==> src/rtl/imem_loader.sv <==
// Boot-time instruction memory loader.
// Receives a length-prefixed byte stream over valid/ready, packs bytes into
// big-endian 32-bit words and writes them through a dedicated memory write
// port. The processor is held stopped until a complete, legal image is in.
module imem_loader #(
  parameter int unsigned DEPTH = 64
) (
  input  logic        clk,
  input  logic        rst,
  input  logic        start,
  input  logic [7:0]  rx_data,
  input  logic        rx_valid,
  output logic        rx_ready,
  output logic        im_we,
  output logic [31:0] im_addr,
  output logic [31:0] im_wdata,
  output logic        cpu_run,
  output logic        busy,
  output logic        done,
  output logic        error,
  output logic [15:0] word_cnt
);

  typedef enum logic [2:0] {
    S_IDLE,
    S_LEN_HI,
    S_LEN_LO,
    S_DATA,
    S_DONE,
    S_ERR
  } state_t;

  state_t      state;
  state_t      state_nxt;

  logic [7:0]  len_hi;
  logic [15:0] len;
  logic [15:0] len_in;
  logic [1:0]  byte_cnt;
  logic [23:0] word_reg;
  logic        img_end;
  logic        accept;
  logic        start_take;

  assign accept     = rx_valid & rx_ready;
  assign start_take = start & ((state == S_IDLE) | (state == S_DONE) | (state == S_ERR));
  assign len_in     = {len_hi, rx_data};

  // State register
  always_ff @(posedge clk or negedge rst) begin
    if (!rst) begin
      state <= S_IDLE;
    end else begin
      state <= state_nxt;
    end
  end

  // Next-state decode
  always_comb begin
    state_nxt = state;
    unique case (state)
      S_IDLE, S_DONE, S_ERR: begin
        if (start) state_nxt = S_LEN_HI;
      end
      S_LEN_HI: begin
        if (accept) state_nxt = S_LEN_LO;
      end
      S_LEN_LO: begin
        if (accept) begin
          if (len_in == 16'd0)              state_nxt = S_DONE;
          else if (len_in > 16'(DEPTH))     state_nxt = S_ERR;
          else                              state_nxt = S_DATA;
        end
      end
      S_DATA: begin
        // Leave only once the final word's write cycle has completed.
        if (img_end && im_we) state_nxt = S_DONE;
      end
      default: state_nxt = S_IDLE;
    endcase
  end

  // Status and handshake outputs decoded from state
  always_comb begin
    rx_ready = 1'b0;
    busy     = 1'b0;
    done     = 1'b0;
    cpu_run  = 1'b0;
    error    = 1'b0;
    unique case (state)
      S_LEN_HI, S_LEN_LO: begin
        rx_ready = 1'b1;
        busy     = 1'b1;
      end
      S_DATA: begin
        rx_ready = ~img_end;
        busy     = 1'b1;
      end
      S_DONE: begin
        done    = 1'b1;
        cpu_run = 1'b1;
      end
      S_ERR: begin
        error = 1'b1;
      end
      default: ;
    endcase
  end

  // Length capture, byte packing and memory write strobe
  always_ff @(posedge clk or negedge rst) begin
    if (!rst) begin
      len_hi   <= '0;
      len      <= '0;
      byte_cnt <= '0;
      word_reg <= '0;
      img_end  <= 1'b0;
      im_we    <= 1'b0;
      im_addr  <= '0;
      im_wdata <= '0;
      word_cnt <= '0;
    end else begin
      im_we <= 1'b0;

      if (start_take) begin
        word_cnt <= '0;
        byte_cnt <= '0;
        img_end  <= 1'b0;
      end

      if (state == S_LEN_HI && accept) begin
        len_hi <= rx_data;
      end

      if (state == S_LEN_LO && accept) begin
        len <= len_in;
      end

      if (state == S_DATA && accept) begin
        byte_cnt <= byte_cnt + 2'd1;
        if (byte_cnt == 2'd3) begin
          // Earlier bytes were shifted in from the bottom, so the first byte
          // of the word now sits in word_reg[23:16].
          im_we    <= 1'b1;
          im_addr  <= 32'({word_cnt, 2'b00});
          im_wdata <= {word_reg, rx_data};
          word_cnt <= word_cnt + 16'd1;
          if (word_cnt + 16'd1 == len) img_end <= 1'b1;
        end else begin
          word_reg <= {word_reg[15:0], rx_data};
        end
      end
    end
  end

endmodule

==> config.mk <==
export PLATFORM = asap7
export DESIGN_NAME = imem_loader
export DESIGN_NICKNAME = d
export VERILOG_FILES = /design/src/rtl/imem_loader.sv
export SDC_FILE = /design/constraint.sdc
export NUM_CORES = 1
export LEC_CHECK = 0
export ABC_AREA = 1
export BUFFER_PORTS_ARGS = -buffer_cell BUFx2_ASAP7_75t_R
export CAP_MARGIN = 25
export CORE_MARGIN = 2
export CORE_UTILIZATION = 25
export CORNER = TC
export DETAILED_ROUTE_END_ITERATION = 10
export PLACE_DENSITY = 0.47
export SLEW_MARGIN = 20
export SYNTH_ARGS = -nofsm -noshare
export SYNTH_HDL_FRONTEND = slang
export SYNTH_SLANG_ARGS = --single-unit
export TNS_END_PERCENT = 30
==> constraint.sdc <==
# times in ps, capacitances in fF
create_clock -name clk -period 570 [get_ports clk]
set_input_delay 28.5 -clock clk [delete_from_list [all_inputs] [get_ports clk]]
set_output_delay 28.5 -clock clk [all_outputs]
set_load 2 [all_outputs]
== Word-level counts from Yosys, hierarchy flattened ==
Cells that the tools add are included.

* $add $sub $neg: 2
* Equal/unequal tests: 11
* Reduce and logical (&&, ||, !) cells: 13
* Magnitude comparators: 1
* Muxes and demuxes: 22
* Bitwise logic cells: 6

{| class="wikitable"
|+ Operators by type and width
! kind !! number
|-
| two-way mux 16 bit || 3
|-
| two-way mux 3 bit || 6
|-
| adder 16 x 1 -> 16 bit (second input constant) || 1
|-
| == test 16 bit || 1
|-
| greater-than comparator 16 x 7 -> 1 bit (second input constant) || 1
|-
| zero test 16 bit || 1
|-
| one-hot mux 3 bit (4 select lines) || 1
|-
| two-way mux 1 bit || 9
|-
| inequality test 2 bit (second input constant) || 4
|-
| == test 3 x 2 -> 1 bit (second input constant) || 2
|-
| == test 3 bit (second input constant) || 2
|-
| OR reduction 3 bit || 2
|-
| logical AND 1 bit || 4
|-
| two-way mux 2 bit || 2
|-
| AND reduction 2 bit || 2
|-
| AND reduction 4 bit || 1
|-
| == test 3 x 1 -> 1 bit (second input constant) || 1
|-
| zero test 3 bit || 1
|-
| adder 2 x 1 -> 2 bit (second input constant) || 1
|-
| AND 1 bit || 2
|-
| == test 2 bit (second input constant) || 1
|-
| inverter 1 bit || 2
|-
| bitwise OR 1 bit || 2
|-
| one-hot mux 1 bit (2 select lines) || 1
|-
| 2 further kinds || 2
|}

* Logic and storage cells: 65
* Flip-flop bits (word level): 119
* Output and inout bits: 86
* Input port bits: 12

== Depth between registers and ports, before layout ==
* Word-level depth: 8
* Gate-level depth with buffers: 12
* Mapped depth without buffers: 11

== Worst setup path before layout ==
Ideal clock, no wire load.

* Path kind: register to register
* From: register state[1]
* To: register word_reg[14]
* Setup time: 28.6 ps
* Stages on the path, launching flop included: 10
* Slack: 252.4 ps
* Data arrival time: 289.0 ps
* Clock period less this slack: 317.6 ps
* Path through: DFFASRHQNx1 -> INVx1 -> NOR3x1 -> NOR2x2 -> AOI21x1 -> BUFx6f -> INVx4 -> NOR2x2 -> BUFx3 -> OAI21x1

* Cells in the longest elaborated chain, start to end: 6

{| class="wikitable"
|+ RTL lines
! element !! line !! text
|-
| from (decl) || 33 || <nowiki>state_t state;</nowiki>
|-
| from (signal assigned) || 54 || <nowiki>state <= state_nxt;</nowiki>
|-
| == test 3 x 1 -> 1 bit or == test 3 x 2 -> 1 bit (tied branches) || 90 || <nowiki>unique case (state)</nowiki>
|-
| OR reduction 2 bit || 90 ||
|-
| one-hot mux 1 bit (2 select lines) || 90 ||
|-
| AND 1 bit || 45 || <nowiki>assign accept = rx_valid & rx_ready;</nowiki>
|-
| logical AND 1 bit * || 139 || <nowiki>if (state == S_DATA && accept) begin</nowiki>
|-
| AND reduction 2 bit (no line) * || - ||
|-
| to (signal assigned) || 150 || <nowiki>word_reg <= {word_reg[15:0], rx_data};</nowiki>
|-
| to (decl) || 40 || <nowiki>logic [23:0] word_reg;</nowiki>
|}

Every way passes the cells marked *; elsewhere a longest branch is shown, timed or not.
A chain may end at the register's enable or synchronous reset.

== Worst setup path after layout ==
* From: register state[1]
* To: register word_reg[0]

The elaborated chain is that of the path after synthesis.

==> run metrics <==
status=finished, final reports clean; top cells by area, synth=DFFASRHQNx1 49%, NOR2x1 9.3%, AO21x1 7.6%; Post-synth top flop=DFFASRHQNx1; final core occ=0.3102; final hold violation count=0; Final Non-Filler Cells=1023; Syn Area/Cell=0.1411 um^2; GRT Total Usage=0.04904; die extent in y=about 23 um; fraction of layout cells with a size suffix above 1=0.2118; port bufs=81; first drt pass iteration count=4; Slowest-stage cell, CP=NOR2x2; Clock Latency Late Sink=85 ps; first-pass GRT wire length=around 3300 um; reg2reg setup slack=about 150 ps; critical path's largest stage delay=approximately 82 ps; Relative slew margins=0.2935; GPL Wtd Cong=0.5301; fillers=about 1800; post-route minimum period=approximately 420 ps; initial core utilization=0.2551; most frequent cells in the layout=119 x DFFASRHQNx1, 119 x TIEHIx1, 104 x BUFx2, 98 x NOR2x1, 97 x INVx1; TritonCTS clock tree=built; Clock Tree Buf Depth=2; die area=about 540 um^2; top-area cell type share of the netlist area=0.4882; Setup crit start kind=flip-flop; DRC Markers=0; core footprint=about 360 um^2; Yosys Warn Count=1; row count=70; worst-path fanout max=33; P per Cell Area=around 7200 nW/um^2; Ports=slightly below 100; WL/cell=2.131 um; reg2reg path depth=8; post-synth cell types=31; Final #Nets=around 880; Worst Hold Path Cells=5; design area=112.4 um^2; Final Max Slew Viols=0; max cap viols=0; post-route ant nets=0; Max VDD drop=around 2.2 mV; ys async rst share=1.000; skew final=5.814 ps; Setup Crit Path Kind=flip-flop to flip-flop; Pleak=79.75 nW; area delta synth->final=21.63%; max FFs per register=32; total number of vias=between 6000 and 7000; crit end category=flip-flop; Final HPWL DP=around 1600 um; data arrival time of the worst path=about 500 ps; via density per instance=6.060; sum of negative setup slack=0 ps; CP Cell Sequence=INVx1, NOR3x1, NOR2x2, AOI21x1, INVx4, NOR2x2, NOR2x1, AO21x1; Min Hold Slack=5.945 ps; largest net degree at the start of global routing=120; Root Driver=BUFx4; Post-Place Cell Area=104.8 um^2; Num CTS Buffers=17; flops & latches, synth=around 120; fmax=2353 MHz; post-CTS sizing=0; sequential area share after synthesis=0.4882; most used cell, CP=NOR2x2; gr ovfl total=0; placed insts=965; clk sinks=roughly 120; Worst-Margin Slew=226.1 ps; H-tree Lvls=4; Die W=between 20 and 25 um; post-CTS setup buffers=0; Hold Crit Class=input port to flip-flop; Netlist Area Pre-Place=around 90 um^2; initial drt markers=95; Data required, critical path=645 ps; Setup Viol. Count Final=0; ant diodes=0; RSZ-0062 raised after global routing=no; area leader, netlist=DFFASRHQNx1; Post-Synthesis Cells=between 600 and 700; Detailed Route WL=around 2200 um; clock transition at the registers of the reported paths=approximately 16 ps; fin crit share=0.7456; number of global-route vias before repair=roughly 5500
==> through the flow <==
stage | worst slack (ps) | total power, mW
after global placement | 154.0 | 0.5393
after CTS | 148.1 | 0.8089
final | 145.0 | 0.8037
after global routing | 123.2 | 0.8356
after floorplan | 252.4 | 0.5039
after detailed placement | 148.0 | 0.5397
==> repair_timing <==
item / in CTS / in global routing
endpoints found under the setup margin: 0 / 0
hold buffers: 20 / 4
endpoints found under the hold margin: 97 / 30
==> power by group <==
group / internal (mW) / switching (mW)
Sequential: 0.263 / 0.0629
Combinational: 0.0939 / 0.119
Clock: 0.148 / 0.117
==> worst max-delay path: cells and delay by family, from the launching register on <==
family	cells	cell delay [ps]
buffers and inverters	2	69
DFF	1	81
and+or+nand+nor	4	164
AOI/OAI and AO/OA	2	85
==> per-layer routing <==
layer,vias up,wire length [um],track usage
M2,3551,961,0.1143
M3,212,1011,0.09218
M1,2367,-,-
M6,0,0,0
M4,69,137,0.01988
M7,-,0,0
M5,0,70,0.01388
==> synthesized netlist by cell type (3+ instances only) <==
master / count
NAND2x1: 45
BUFx3: 5
AND4x1: 3
NAND3x1: 14
AND2x2: 7
NOR2x2: 8
AO21x1: 80
OA21x2: 10
INVx2: 5
BUFx6f: 3
NOR3x1: 7
NOR2x1: 98
AO32x1: 16
XOR2x2: 3
OAI21x1: 42
AND3x1: 6
OR3x1: 17
DFFASRHQNx1: 119
AOI21x1: 14
INVx1: 97
BUFx2: 41
NAND2x2: 6
==> cell type report <==
| cell class | count | area, um^2 | area share |
|---|---|---|---|
| clock buffers | 19 | 3.776 | 0.03360 |
| tie cells | 135 | 5.905 | 0.05254 |
| flip-flops and latches | 119 | 45.11 | 0.4013 |
| well taps | 140 | 4.082 | 0.03632 |
| clock inverters | 13 | 1.166 | 0.01038 |
| inverters | 103 | 4.622 | 0.04112 |
| multi-input cells | 381 | 38.61 | 0.3435 |
| repair buffers | 113 | 9.127 | 0.08120 |
==> path summary, 6_finish.rpt <==
check / from / endpoint
max: state[1]$_DFFE_PN0P_ / word_reg[0]$_DFFE_PN0P_
min: rx_data[0] / im_wdata[0]$_DFFE_PN0P_
max reg2reg: state[1]$_DFFE_PN0P_ / word_reg[0]$_DFFE_PN0P_
min reg2reg: im_addr[2]$_DFFE_PN0P_ / im_addr[2]$_DFFE_PN0P_
max in group asynchronous: rst / im_wdata[5]$_DFFE_PN0P_
min in group asynchronous: rst / im_addr[3]$_DFFE_PN0P_
==> kinds of logic after synthesis <==
| kind of cell | Yosys count | share of synthesized area |
|---|---|---|
| other cells | 2 | 0.0009467 |
| compound gates | 164 | 0.1808 |
| buf+inv | 153 | 0.09309 |
| simple gates | 213 | 0.2300 |
| flops | 119 | 0.4882 |
| xor+xnor | 4 | 0.006942 |
Power figures use the tool's default switching activity.
